--- src/rtl/pipelined_adder.sv ---
`default_nettype none
// ============================================================================
// pipelined_adder : WIDTH-bit add/subtract, carry chain cut into STAGES
//                   registered ripple segments with valid/ready flow control.
// Revision        : 1.0
// ============================================================================

module pipelined_adder #(
  parameter int WIDTH  = 16,
  parameter int STAGES = 4
) (
  input  logic             clk,
  input  logic             reset,
  input  logic             in_valid,
  output logic             in_ready,
  input  logic [WIDTH-1:0] a,
  input  logic [WIDTH-1:0] b,
  input  logic             carry_in,
  input  logic             sub,
  output logic             out_valid,
  input  logic             out_ready,
  output logic [WIDTH:0]   total_sum,
  output logic             overflow
);

  localparam int CHUNK = WIDTH / STAGES;

  logic             w_stall;
  logic             w_accept;
  logic [WIDTH-1:0] w_b_eff;
  logic             w_c0;

  assign w_stall  = out_valid && !out_ready;
  assign in_ready = !w_stall;
  assign w_accept = in_valid && !w_stall;
  assign w_b_eff  = sub ? ~b : b;
  assign w_c0     = sub | carry_in;

  for (genvar k = 0; k < STAGES; k++) begin : g_stage
    // REM: operand bits still unconsumed on entry; LO: sum bits known on exit
    localparam int REM = WIDTH - k * CHUNK;
    localparam int LO  = (k + 1) * CHUNK;

    logic [REM-1:0]   w_a_in;
    logic [REM-1:0]   w_b_in;
    logic             w_cin;
    logic             w_vin;
    logic             w_a_msb;
    logic             w_b_msb;
    logic [CHUNK-1:0] w_psum;
    logic             w_cout;
    logic [LO-1:0]    w_sum_next;

    logic             r_valid;
    logic             r_carry;
    logic [LO-1:0]    r_sum;

    if (k == 0) begin : g_first
      assign w_a_in     = a;
      assign w_b_in     = w_b_eff;
      assign w_cin      = w_c0;
      assign w_vin      = w_accept;
      assign w_a_msb    = a[WIDTH-1];
      assign w_b_msb    = w_b_eff[WIDTH-1];
      assign w_sum_next = w_psum;
    end else begin : g_next
      assign w_a_in     = g_stage[k-1].g_hi.r_a_hi;
      assign w_b_in     = g_stage[k-1].g_hi.r_b_hi;
      assign w_cin      = g_stage[k-1].r_carry;
      assign w_vin      = g_stage[k-1].r_valid;
      assign w_a_msb    = g_stage[k-1].g_hi.r_a_msb;
      assign w_b_msb    = g_stage[k-1].g_hi.r_b_msb;
      assign w_sum_next = {w_psum, g_stage[k-1].r_sum};
    end

    always_comb begin : p_ripple
      logic c;
      w_psum = '0;
      c      = w_cin;
      for (int i = 0; i < CHUNK; i++) begin
        w_psum[i] = w_a_in[i] ^ w_b_in[i] ^ c;
        c         = (w_a_in[i] & w_b_in[i]) | (c & (w_a_in[i] ^ w_b_in[i]));
      end
      w_cout = c;
    end

    // Data registers load only on valid slots so idle outputs hold steady.
    always_ff @(posedge clk) begin
      if (reset) begin
        r_valid <= 1'b0;
        r_carry <= 1'b0;
        r_sum   <= '0;
      end else if (!w_stall) begin
        r_valid <= w_vin;
        if (w_vin) begin
          r_carry <= w_cout;
          r_sum   <= w_sum_next;
        end
      end
    end

    if (k < STAGES - 1) begin : g_hi
      logic [REM-CHUNK-1:0] r_a_hi;
      logic [REM-CHUNK-1:0] r_b_hi;
      logic                 r_a_msb;
      logic                 r_b_msb;

      always_ff @(posedge clk) begin
        if (reset) begin
          r_a_hi  <= '0;
          r_b_hi  <= '0;
          r_a_msb <= 1'b0;
          r_b_msb <= 1'b0;
        end else if (!w_stall && w_vin) begin
          r_a_hi  <= w_a_in[REM-1:CHUNK];
          r_b_hi  <= w_b_in[REM-1:CHUNK];
          r_a_msb <= w_a_msb;
          r_b_msb <= w_b_msb;
        end
      end
    end else begin : g_last
      // Overflow is resolved before the last register so the output is a pure flop.
      logic r_ovf;

      always_ff @(posedge clk) begin
        if (reset) begin
          r_ovf <= 1'b0;
        end else if (!w_stall && w_vin) begin
          r_ovf <= (w_a_msb == w_b_msb) && (w_psum[CHUNK-1] != w_a_msb);
        end
      end
    end
  end

  assign out_valid = g_stage[STAGES-1].r_valid;
  assign total_sum = {g_stage[STAGES-1].r_carry, g_stage[STAGES-1].r_sum};
  assign overflow  = g_stage[STAGES-1].g_last.r_ovf;

endmodule

`default_nettype wire
--- config.mk ---
export PLATFORM = ihp-sg13g2
export DESIGN_NAME = pipelined_adder
export DESIGN_NICKNAME = d
export VERILOG_FILES = /design/src/rtl/pipelined_adder.sv
export SDC_FILE = /design/constraint.sdc
export NUM_CORES = 1
export LEC_CHECK = 0
export ABC_AREA = 1
export BUFFER_PORTS_ARGS = -buffer_cell sg13g2_buf_2
export CAP_MARGIN = 0
export CORE_MARGIN = 35
export CORE_UTILIZATION = 50
export CTS_BUF_LIST = sg13g2_buf_16
export DETAILED_ROUTE_END_ITERATION = 8
export MAX_ROUTING_LAYER = Metal4
export PLACE_DENSITY = 0.86
export SLEW_MARGIN = 20
export SYNTH_ARGS = -nofsm -noshare
export SYNTH_HDL_FRONTEND = slang
export SYNTH_SLANG_ARGS = --single-unit
--- constraint.sdc ---
create_clock -name clk -period 0.9 [get_ports clk]
set_input_delay 0.09 -clock clk [delete_from_list [all_inputs] [get_ports clk]]
set_output_delay 0.09 -clock clk [all_outputs]
set_load 0.01 [all_outputs]
# == Word level (Yosys, flattened, before mapping) ==
# Index checks and enable logic that the tools add are counted.
# totals
n_memories,0
in_bits,38
output_inout_bits,20
regBits,103
latchBits,0
ramBits,0
mem_bits_ro,0
# classes
bitwise,83
addsub,0
mux,1
reduce_logical,13
n_eq_ne,2
div,0
order_cmp,0
shift,0
n_mul,0
# op_table
cell,count
bitwise AND 1 bit,32
XOR 1 bit,32
bitwise OR 1 bit,17
two-way mux 16 bit,1
NOT 16 bit,1
AND reduction 2 bit,4
logical AND 1 bit,7
zero test 1 bit,2
equality test 1 bit,1
inequality test 1 bit,1
NOT 1 bit,1

# == Logic depth before layout (Yosys ltp) ==
# Gate-level depths: netlist of run 1.
# depth
ltp_word,11
mapped_depth,10
mapped_depth_nobuf,10

# == Worst setup path after synthesis of run 1 ==
# Ideal clock, no wire load.
# synth_path
path_kind,reg-to-reg
start,reg g_stage[2].g_hi.r_b_hi[0]
end,reg g_stage[3].r_sum[15]
path_slack_ps,-66
synth_period_minus_slack_ps,966
arrival_ps,839
path_stages_with_launch,10
setup_ps,126
n_path_buf,0
path_cell_list,dfrbpq_1 -> xor2_1 -> nand2_1 -> o21ai_1 -> nand2_1 -> o21ai_1 -> nand2_2 -> nand2_1 -> xor2_1 -> a21oi_1
# synth_between
elab_chain_len,8
word_cells_on_any_way,9
cone_classes,bitwise (9)
# synth_rtl
item,line,text
start: declaration,104,logic [REM-CHUNK-1:0] r_b_hi;
start signal: assignment,116,r_b_hi <= w_b_in[REM-1:CHUNK];
XOR 1 bit,82,c = (w_a_in[i] & w_b_in[i]) | (c & (w_a_in[i] ^ w_b_in[i]));
bitwise AND 1 bit,82,
bitwise OR 1 bit (*),82,
bitwise AND 1 bit (*),82,
bitwise OR 1 bit (*),82,
bitwise AND 1 bit (*),82,
bitwise OR 1 bit (*),82,
XOR 1 bit (*),81,w_psum[i] = w_a_in[i] ^ w_b_in[i] ^ c;
end signal: assignment,97,r_sum <= w_sum_next;
end: declaration,56,logic [LO-1:0] r_sum;
# Every way passes the cells marked *; elsewhere a longest branch is shown, timed or not.
# A chain may end at the register's enable or synchronous reset.

# == Worst setup path after layout of run 1 ==
# layout_path
start,reg g_stage[1].g_hi.r_a_hi[0]
end,reg g_stage[2].r_sum[11]
# layout_between
elab_chain_len,8
word_cells_on_any_way,9
cone_classes,bitwise (9)
# layout_rtl
item,line,text
start: declaration,103,logic [REM-CHUNK-1:0] r_a_hi;
start signal: assignment,115,r_a_hi <= w_a_in[REM-1:CHUNK];
XOR 1 bit,82,
bitwise AND 1 bit,82,
bitwise OR 1 bit (*),82,
bitwise AND 1 bit (*),82,
bitwise OR 1 bit (*),82,
bitwise AND 1 bit (*),82,
bitwise OR 1 bit (*),82,
XOR 1 bit (*),81,
end signal: assignment,97,
end: declaration,56,
# Marked as above.

==> metrics.cfg, run 1 <==
[outcome]
status = complete, but fails checks
violations = fanout limit, setup timing

[floorplan]
core_area_um2 = 16000
die_h_um = 199
die_x_um = 199
die_area_um2 = 39500
ios = 58
tap_cells = 0
placementRows = 33
start_util_pct = 51.6

[sta]
tightest_slew_ns = 0.230
slew_viol_final = 0
worst_hold_slack_ns = 0.0377
setup_viol = 37
final.min_clock_period_ns = 1.21
clock_skew_ns = 0.00840
layout_setup_ws_ns = -0.308
drv_fanout = 1
setup_tns_ns = -2.55
fmax_ghz = 0.828
slew_headroom_pct = 90.8
period_share_pct = 134
rsz0062_at_grt = yes
finalHoldViolCount = 0

[cells_and_area]
syn_to_final_growth_pct = 41.3
drive_above_1_share_pct = 21.4
antenna-diode-count = 0
nets = 778
layout.core_utilization_pct = 72.9

[routing]
avgViaCountPerCell = 5.49
drt_wl_total_mm = 18.6
drtAntennaViolNets = 0
drc = 0
num_vias = 4135
wl_per_cell_um = 24.6
drt_iter0_drc = 248
drtPass1Iterations = 4

[placement]
gp_congestion = 0.628
portBuffers = 57
dp_slack_ns = -0.169
hpwl_mm = 12.5

[power_and_ir_drop]
pwr-share-comb_pct = 9.1
switching_share_pct = 17.4
irDropWorstVdd_v = 0.00660
power_density_nw_per_um2 = 974
p_leak_nw = 376
p_total_mw = 11.4
p_clk_share_pct = 36.0
seqPwrFrac_pct = 54.8
intPower_mw = 9.41
p_sw_mw = 1.99

[grt]
antenna_found_initial = 0
first_global_vias = 3956
grt_usage_pct = 7.89
grt_pass1_wl_mm = 25.6
grt_max_degree = 17
globalRoute.totalOverflow = 0

[critical_path]
crit_path_frequent_cell = nand2_1
path_class = reg2reg
crit_chain = xor2_1, nand2_1, o21ai_1, nand2_1, o21ai_1, nand2_1, nand2_1, nand2_1, nand3_1, a21oi_1
reg2regPathDepth = 10
slowest_delay_ns = 0.20
rr_endpoint = g_stage[2].r_sum[11]
critPathMaxFanout = 2
endpoint_kind = flop
r2r-start = g_stage[1].g_hi.r_a_hi[0]
required_ns = 0.98
crit_path_top_delay_cell = dfrbpq_2
worstSetupStartpointType = flop
cp-startpoint = g_stage[1].g_hi.r_a_hi[0]
crit_arrival_ns = 1.29
rrSetupSlack_ns = -0.31

[clock_network]
cts_sinks = 97
hold_buffers = 0
cts_tree = built
clk_pin_slew_ns = 0.03
clock_path_buffers = 2
clock_latency_ns = 0.22
htreeDepth = 4
cts_root_buf = buf_16
numCtsBuffers = 17

[synthesis]
ys_ff_latch = 97
syn_area_per_cell_um2 = 16.9
netlist_area_um2 = 8280
synth_top_area_share_pct = 57.4
ys_warn_count = 1
synthTopCellsByArea = dfrbpq_1 (57%), a21oi_1 (11%), o21ai_1 (10%)
syn_inst = 490
synth_largest_area_cell = dfrbpq_1
yosysSeqAreaShare_pct = 57.4
synth_cell_type_count = 22

[worst_hold_path]
hold_end = out_valid
hp-class = in2reg
min_path_cells = 2
min_from = reset

[flow_run]
cap_violations = 0

==> cells by family after synthesis <==
kind of cell	count (synthesis)	share of synthesized area, %
flops	97	57.4
other cells	1	0.0876
simple gates	55	5.41
xor+xnor	43	7.54
buf+inv	98	8.00
compound gates	196	21.6
==> worst max-delay path, delay by kind of cell (launching register included) <==
family	cells	cell delay [ns]
AND/OR/NAND/NOR	6	0.48
XOR/XNOR	1	0.14
AO/OA/AOI/OAI	3	0.25
flip-flops	1	0.20
==> cell usage after synthesis, drive strengths merged <==
cell type	number
nand2	38
nand2b	1
buf	32
tiehi	1
inv	66
xnor2	17
a21oi	101
dfrbpq	97
or2	1
xor2	26
nor2b	2
nand3	9
o21ai	95
nor2	4
==> through the flow <==
step	cell area [µm²]	cells
global placement	10100	707
detailed placement	10200	710
floorplan	9080	586
finish	11700	753
CTS	11200	747
global route	11700	753
==> power by group through the flow <==
stage	clock [mW]	sequential (mW)	combinational, mW
2_1_floorplan	0	6.26	0.529
3_3_place_gp	0	6.27	0.788
3_5_place_dp	0	6.28	0.838
4_1_cts	4.12	6.24	0.873
5_1_grt	4.31	6.26	1.14
6_report	4.11	6.25	1.04
==> per-layer routing <==
metal	vias to the layer above	track usage, %	routed length [µm]
Metal2	1880	15.6	10500
Metal1	2113	-	-
Metal4	0	0	1050
Metal5	-	-	0
Metal3	142	8.01	7030
==> sequential cells by signal, indices dropped and copies added, names as in the netlist <==
name / cells
g_stage.g_hi.r_a_hi: 24
overflow: 1
g_stage.r_carry: 4
out_valid: 1
g_stage.r_valid: 3
g_stage.r_sum: 40
g_stage.g_hi.r_b_hi: 24
==> how the worst max path moves through the flow <==
| stage | end | slack (ns) | depth (start not counted) |
|---|---|---|---|
| global route | g_stage[2].r_sum[11] | -0.43 | 10 |
| finish | g_stage[2].r_sum[11] | -0.31 | 10 |
| floorplan | g_stage[3].r_sum[15] | -0.06 | 9 |
| global placement | g_stage[0].r_sum[3] | -0.06 | 9 |
| detailed placement | overflow | -0.17 | 9 |
| CTS | g_stage[2].r_sum[11] | -0.18 | 10 |
==> cells in the final DEF, fill, tap and decap left out <==
cell type  instances
a21oi_1           89
a21oi_2           12
buf_1             63
buf_16            27
buf_2             72
buf_4              3
buf_8             19
dfrbpq_1          90
dfrbpq_2           7
inv_1             75
inv_2              3
inv_4              3
nand2_1           26
nand2_2           12
nand2b_1           1
nand3_1            9
nor2_1             2
nor2_2             2
nor2b_1            1
nor2b_2            1
o21ai_1           95
or2_1              1
tiehi             97
xnor2_1           17
xor2_1            26
==> layout make-up <==
cell class	count	area [µm²]
tie	97	704
clock inverter	15	81.6
fill	651	4340
multi-input combinational	294	2940
timing repair buffer	167	2060
clock buffer	17	771
inverter	66	381
sequential	97	4760
==> repair_timing <==
item | 4_1_cts | 5_1_grt
pin swaps | 10 | 23
setup buffers | 7 | 12
endpoints found under the setup margin | 49 | 87
resized for setup | 21 | 58
Power figures use the tool's default switching activity.
==> run 2: changes to the inputs <==
--- a/config.mk
+++ b/config.mk
@@ -5,9 +5,9 @@
 export SDC_FILE = /design/constraint.sdc
 export NUM_CORES = 1
 export LEC_CHECK = 0
-export ABC_AREA = 1
 export BUFFER_PORTS_ARGS = -buffer_cell sg13g2_buf_2
 export CAP_MARGIN = 0
+export CORE_ASPECT_RATIO = 0.7
 export CORE_MARGIN = 35
 export CORE_UTILIZATION = 50
 export CTS_BUF_LIST = sg13g2_buf_16
==> run 2 against run 1 <==
Effect of this change:
- the flow still finishes with violations (fanout limit, setup timing)
- core utilization up 6.2 points
- total power is 0.54% lower
- wire length up 21%
- maximum frequency grew 11%
- global-route usage increased by 0.81 points
- via count grew 15%
- critical endpoint unchanged
- register-to-register slack better by 0.12 ns
- combinational power about the same
- synthesized area is 6.1% higher
- non-clock buffer count grew 12
- design area rose by 13%
==> metrics.cfg, run 2 <==
[power_and_ir_drop]
p_leak_nw = 350
irDropWorstVdd_v = 0.0110
power_density_nw_per_um2 = 854

[sta]
clock_skew_ns = 0.0116
slew_headroom_pct = 89.1
slew_viol_final = 0
drv_fanout = 1
layout_setup_ws_ns = -0.187
period_share_pct = 121
setup_viol = 92
tightest_slew_ns = 0.274
finalHoldViolCount = 0
rsz0062_at_grt = yes
fmax_ghz = 0.920
final.min_clock_period_ns = 1.09

[grt]
grt_usage_pct = 8.70
grt_pass1_wl_mm = 30.8
globalRoute.totalOverflow = 0
first_global_vias = 4600
grt_max_degree = 17
antenna_found_initial = 0

[clock_network]
htreeDepth = 4
numCtsBuffers = 17
cts_root_buf = buf_16
clk_pin_slew_ns = 0.03
cts_tree = built
cts_sinks = 97
clock_latency_ns = 0.22
clock_path_buffers = 2

[synthesis]
ys_warn_count = 1
syn_area_per_cell_um2 = 16.0
yosysSeqAreaShare_pct = 54.1
synth_top_area_share_pct = 54.1
synth_common_cells = nand2_1 (164), dfrbpq_1 (97), a21oi_1 (92)
synth_largest_area_cell = dfrbpq_1
synthFlopType = dfrbpq_1
synth_most_common_cell = nand2_1
netlist_area_um2 = 8790
syn_inst = 548
synth_cell_type_count = 32
synthTopCellsByArea = dfrbpq_1 (54%), nand2_1 (14%), a21oi_1 (9.5%)
ys_ff_latch = 97

[floorplan]
start_util_pct = 52.4
placementRows = 28
ios = 58
die_area_um2 = 41300
die_h_um = 181
tap_cells = 0
core_area_um2 = 16800
die_x_um = 228

[critical_path]
crit_arrival_ns = 1.18
required_ns = 0.99
crit_chain = o21ai_1, a21oi_2, o21ai_1, a21oi_1, nand3b_1, a21oi_1
endpoint_kind = flop
worstSetupStartpointType = flop
critPathMaxFanout = 3
crit_path_top_delay_cell = dfrbpq_2
slowest_delay_ns = 0.19
path_class = reg2reg

[outcome]
status = complete, but fails checks
violations = fanout limit, setup timing

[worst_hold_path]
hp-class = in2reg

[routing]
drt_wl_total_mm = 22.5
avgViaCountPerCell = 5.80
drt_iter0_drc = 303
wl_per_cell_um = 27.6
drtAntennaViolNets = 0
drc = 0
num_vias = 4736
drtPass1Iterations = 4

[cells_and_area]
antenna-diode-count = 0
syn_to_final_growth_pct = 51.1
drive_above_1_share_pct = 41.7
final_cell_mix = tiehi (97), nand2_2 (95), dfrbpq_1 (90), nand2_1 (69), buf_1 (68)
finalNonFillerCells = 816
layout.cells.most_common = tiehi
largest-register = g_stage.r_sum
biggestRegsByFlops = g_stage.r_sum x40, g_stage.g_hi.r_a_hi x24, g_stage.g_hi.r_b_hi x24
largest_reg_flops = 40
nFillCells = 578
nets = 841

[placement]
portBuffers = 57
hpwl_mm = 13.7
dp_cells = 763
dp_slack_ns = -0.292
gp_congestion = 0.625

[flow_run]
cap_violations = 0

run 2: changes by cell type after synthesis, moves of 6 or more:
cell | before | now
a21o_1 | 0 | 6
a21oi_1 | 99 | 92
and2_1 | 0 | 6
buf_1 | 19 | 25
inv_1 | 62 | 7
nand2_1 | 33 | 164
nand3_1 | 9 | 2
nor2_1 | 3 | 36
nor3_1 | 0 | 17
o21ai_1 | 95 | 18
xnor2_1 | 17 | 23
xor2_1 | 26 | 18
run 2: final cells by class:
cell class / instances / area, µm² / area share (%)
inverters: 8 / 50.8 / 0.383
clock buffers: 17 / 771 / 5.81
flip-flops and latches: 97 / 4760 / 35.9
tie cells: 97 / 704 / 5.30
repair buffers: 179 / 2390 / 18.0
multi-input cells: 403 / 4510 / 34.0
clock inverters: 15 / 81.6 / 0.615
run 2: cells by family (layout without fill, tap and decap cells):
logic type | after synthesis | in the layout | synth area share [%]
xor+xnor | 41 | 41 | 6.77
mux | 1 | 1 | 0.206
simple gates | 241 | 241 | 21.3
other cells | 1 | 97 | 0.0826
buf+inv | 47 | 219 | 4.69
flops | 97 | 97 | 54.1
compound gates | 120 | 120 | 12.9
run 2: path summary, 6_finish.rpt:
path,to,from,slack [ns],cells after the start
worst max-delay path,g_stage[2].r_sum[11],g_stage[1].g_hi.r_a_hi[0],-0.19,6
worst min-delay path,g_stage[0].g_hi.r_a_hi[4],a[8],0.04,3
worst max register to register,g_stage[2].r_sum[11],g_stage[1].g_hi.r_a_hi[0],-0.19,6
worst min register to register,g_stage[3].r_sum[3],g_stage[3].r_sum[3],0.30,2
run 2: repair_timing:
item,4_1_cts,5_1_grt
setup buffers,15,11
setup endpoints to repair,90,97
gates resized for setup,153,89
pin swaps,82,48
hold buffers,0,0
run 2: metrics by stage:
step / total power, mW / instance area [µm²] / utilization (%) / setup TNS [ns] / hold slack (ns)
global route: 11.6 / 13300 / 79.2 / -6.99 / -0.00300
detailed placement: 6.85 / 10800 / 64.4 / -5.60 / 0.266
global placement: 6.81 / 10800 / 64.4 / -2.66 / 0.259
floorplan: 6.59 / 9740 / - / -0.694 / 0.193
finish: 11.3 / 13300 / 79.2 / -4.16 / 0.0397
CTS: 11.2 / 12700 / 75.6 / -1.53 / 0.0184
run 2: per-layer routing:
layer | track usage, % | share of wire, % | wire length (µm) | vias to the layer above
Metal5 | - | 0 | 0 | -
Metal4 | 0.410 | 6.7 | 1510 | 0
Metal3 | 8.72 | 35 | 7820 | 208
Metal2 | 17.0 | 59 | 13200 | 2219
Metal1 | - | - | - | 2309
run 2: where the power goes:
group	switching [mW]	internal [mW]	total (mW)
sequential	0.0885	6.03	6.12
clock	1.39	2.77	4.16
combinational	0.548	0.504	1.05
total	2.03	9.31	11.3
run 2: critical path, delay by kind of cell (launching register included):
family,cells,cell delay (ns)
simple gates,1,0.13
compound gates,5,0.66
flops,1,0.19
==> run 3: changes to the inputs <==
==> constraint.sdc (replaced) <==
create_clock -name clk -period 0.9 [get_ports clk]
set_input_delay 0.135 -clock clk [delete_from_list [all_inputs] [get_ports clk]]
set_output_delay 0.135 -clock clk [all_outputs]
set_load 0.01 [all_outputs]
==> run 3 against run 2 <==
Effect of this change:
- the flow still finishes with violations (fanout limit, setup timing)
- first-iteration DRC count grew 31%
- hold slack gained 0.046 ns
- non-clock buffer count grew 4
- worst setup slack lost 0.021 ns
- design area shrank 0.18%
- wire length grew 1.2%
- die area is the same
- critical path type unchanged
==> metrics.cfg, run 3 (synthesis gave the netlist of run 2 again) <==
[outcome]
status = complete, but fails checks
violations = fanout limit, setup timing

[flow_run]
cap_violations = 0

[sta]
finalHoldViolCount = 0
slew_headroom_pct = 88.5
drv_fanout = 1
fmax_ghz = 0.902
period_share_pct = 123
rsz0062_at_grt = yes
setup_viol = 77
clock_skew_ns = 0.00601
layout_setup_ws_ns = -0.208
final.min_clock_period_ns = 1.11
slew_viol_final = 0
setup_tns_ns = -5.03
tightest_slew_ns = 0.288

[cells_and_area]
syn_to_final_growth_pct = 50.8
largest_reg_flops = 40
layout.cells.most_common = nand2_2
nFillCells = 569
biggestRegsByFlops = g_stage.r_sum x40, g_stage.g_hi.r_a_hi x24, g_stage.g_hi.r_b_hi x24
antenna-diode-count = 0
drive_above_1_share_pct = 43.7
nets = 845
largest-register = g_stage.r_sum
final_cell_mix = nand2_2 (119), tiehi (97), dfrbpq_1 (90), buf_2 (71), buf_1 (69)
finalNonFillerCells = 820

[critical_path]
crit_arrival_ns = 1.21
worstSetupStartpointType = flop
reg2regPathDepth = 8
rrSetupSlack_ns = -0.21
endpoint_kind = flop
path_class = reg2reg
rr_endpoint = g_stage[2].r_carry
critPathMaxFanout = 3
r2r-start = g_stage[1].g_hi.r_b_hi[0]
required_ns = 1.00

[floorplan]
placementRows = 28
ios = 58
tap_cells = 0
start_util_pct = 52.4
die_h_um = 181
die_x_um = 228
core_area_um2 = 16800
die_area_um2 = 41300

[clock_network]
numCtsBuffers = 17
clock_path_buffers = 2
clock_latency_ns = 0.22
hold_buffers = 0
cts_root_buf = buf_16
cts_tree = built
htreeDepth = 4
clk_pin_slew_ns = 0.03
cts_sinks = 97

[placement]
dp_slack_ns = -0.314
hpwl_mm = 13.8
portBuffers = 57
dp_cells = 768
gp_congestion = 0.619

[routing]
metal2_length_mm = 13.3
avgViaCountPerCell = 5.79
drtPass1Iterations = 4
num_vias = 4751
wl_per_cell_um = 27.8
drt_iter0_drc = 398
drt_wl_total_mm = 22.8
drc = 0
wl_metal3_mm = 8.05
routed-wl-metal4_mm = 1.48
drtAntennaViolNets = 0

[worst_hold_path]
min_from = a[10]
hp-class = in2reg
min_path_cells = 3
hold_end = g_stage[0].g_hi.r_a_hi[6]

[grt]
grt_pass1_wl_mm = 31.3
grt_usage_pct = 8.86
antenna_found_initial = 0
globalRoute.totalOverflow = 0
grt_max_degree = 17
first_global_vias = 4609

[power_and_ir_drop]
p_leak_nw = 352
power_density_nw_per_um2 = 853
irDropWorstVdd_v = 0.00550

==> run 3: cell type report <==
type / instances / area, µm² / area share, %
tie cells: 97 / 704 / 5.31
clock buffers: 17 / 771 / 5.82
multi-input cells: 403 / 4570 / 34.5
clock inverters: 15 / 81.6 / 0.616
flip-flops and latches: 97 / 4760 / 36.0
inverters: 8 / 49.0 / 0.370
repair buffers: 183 / 2310 / 17.4
==> run 3: metrics by stage <==
| stage | area [µm²] | util, % | power [mW] | hold WS, ns |
|---|---|---|---|---|
| floorplan | 9790 | - | 6.60 | 0.238 |
| global placement | 10700 | 64.1 | 6.78 | 0.283 |
| detailed placement | 10700 | 64.1 | 6.82 | 0.281 |
| CTS | 12500 | 74.7 | 11.1 | 0.0597 |
| global route | 13300 | 79.0 | 11.6 | 0.0566 |
| finish | 13300 | 79.0 | 11.3 | 0.0853 |
==> run 3: power breakdown <==
group | total, mW | internal (mW) | switching [mW]
sequential | 6.11 | 6.03 | 0.0817
clock | 4.19 | 2.78 | 1.41
combinational | 1.00 | 0.462 | 0.539
total | 11.3 | 9.26 | 2.03
==> run 3: repair_timing <==
item	CTS	global route
resized for setup	124	137
cloned	0	0
setup endpoints to repair	91	83
setup buffers	13	13
pin swaps	43	61
==> run 3: worst max-delay path by stage <==
stage / end / from
3_5_place_dp: g_stage[0].r_sum[3] / sub
3_3_place_gp: g_stage[0].r_sum[3] / sub
2_1_floorplan: g_stage[0].r_sum[3] / a[1]
5_1_grt: g_stage[2].r_sum[11] / g_stage[1].g_hi.r_b_hi[0]
4_1_cts: g_stage[3].r_sum[15] / out_valid
6_report: g_stage[2].r_carry / g_stage[1].g_hi.r_b_hi[0]
==> run 3: metal layers <==
layer / GRT usage, % / vias up / share of wire [%]
Metal3: 8.57 / 204 / 35
Metal1: - / 2317 / -
Metal2: 17.9 / 2230 / 58
Metal5: - / - / 0
Metal4: 0.205 / 0 / 6.5
==> run 3: critical path: stages (launching register included) <==
cell	delay, ns
dfrbpq_2	0.20
o21ai_1	0.18
a21oi_2	0.13
o21ai_1	0.14
buf_1	0.11
buf_1	0.07
nand2_1	0.04
o21ai_1	0.04
a21oi_1	0.07
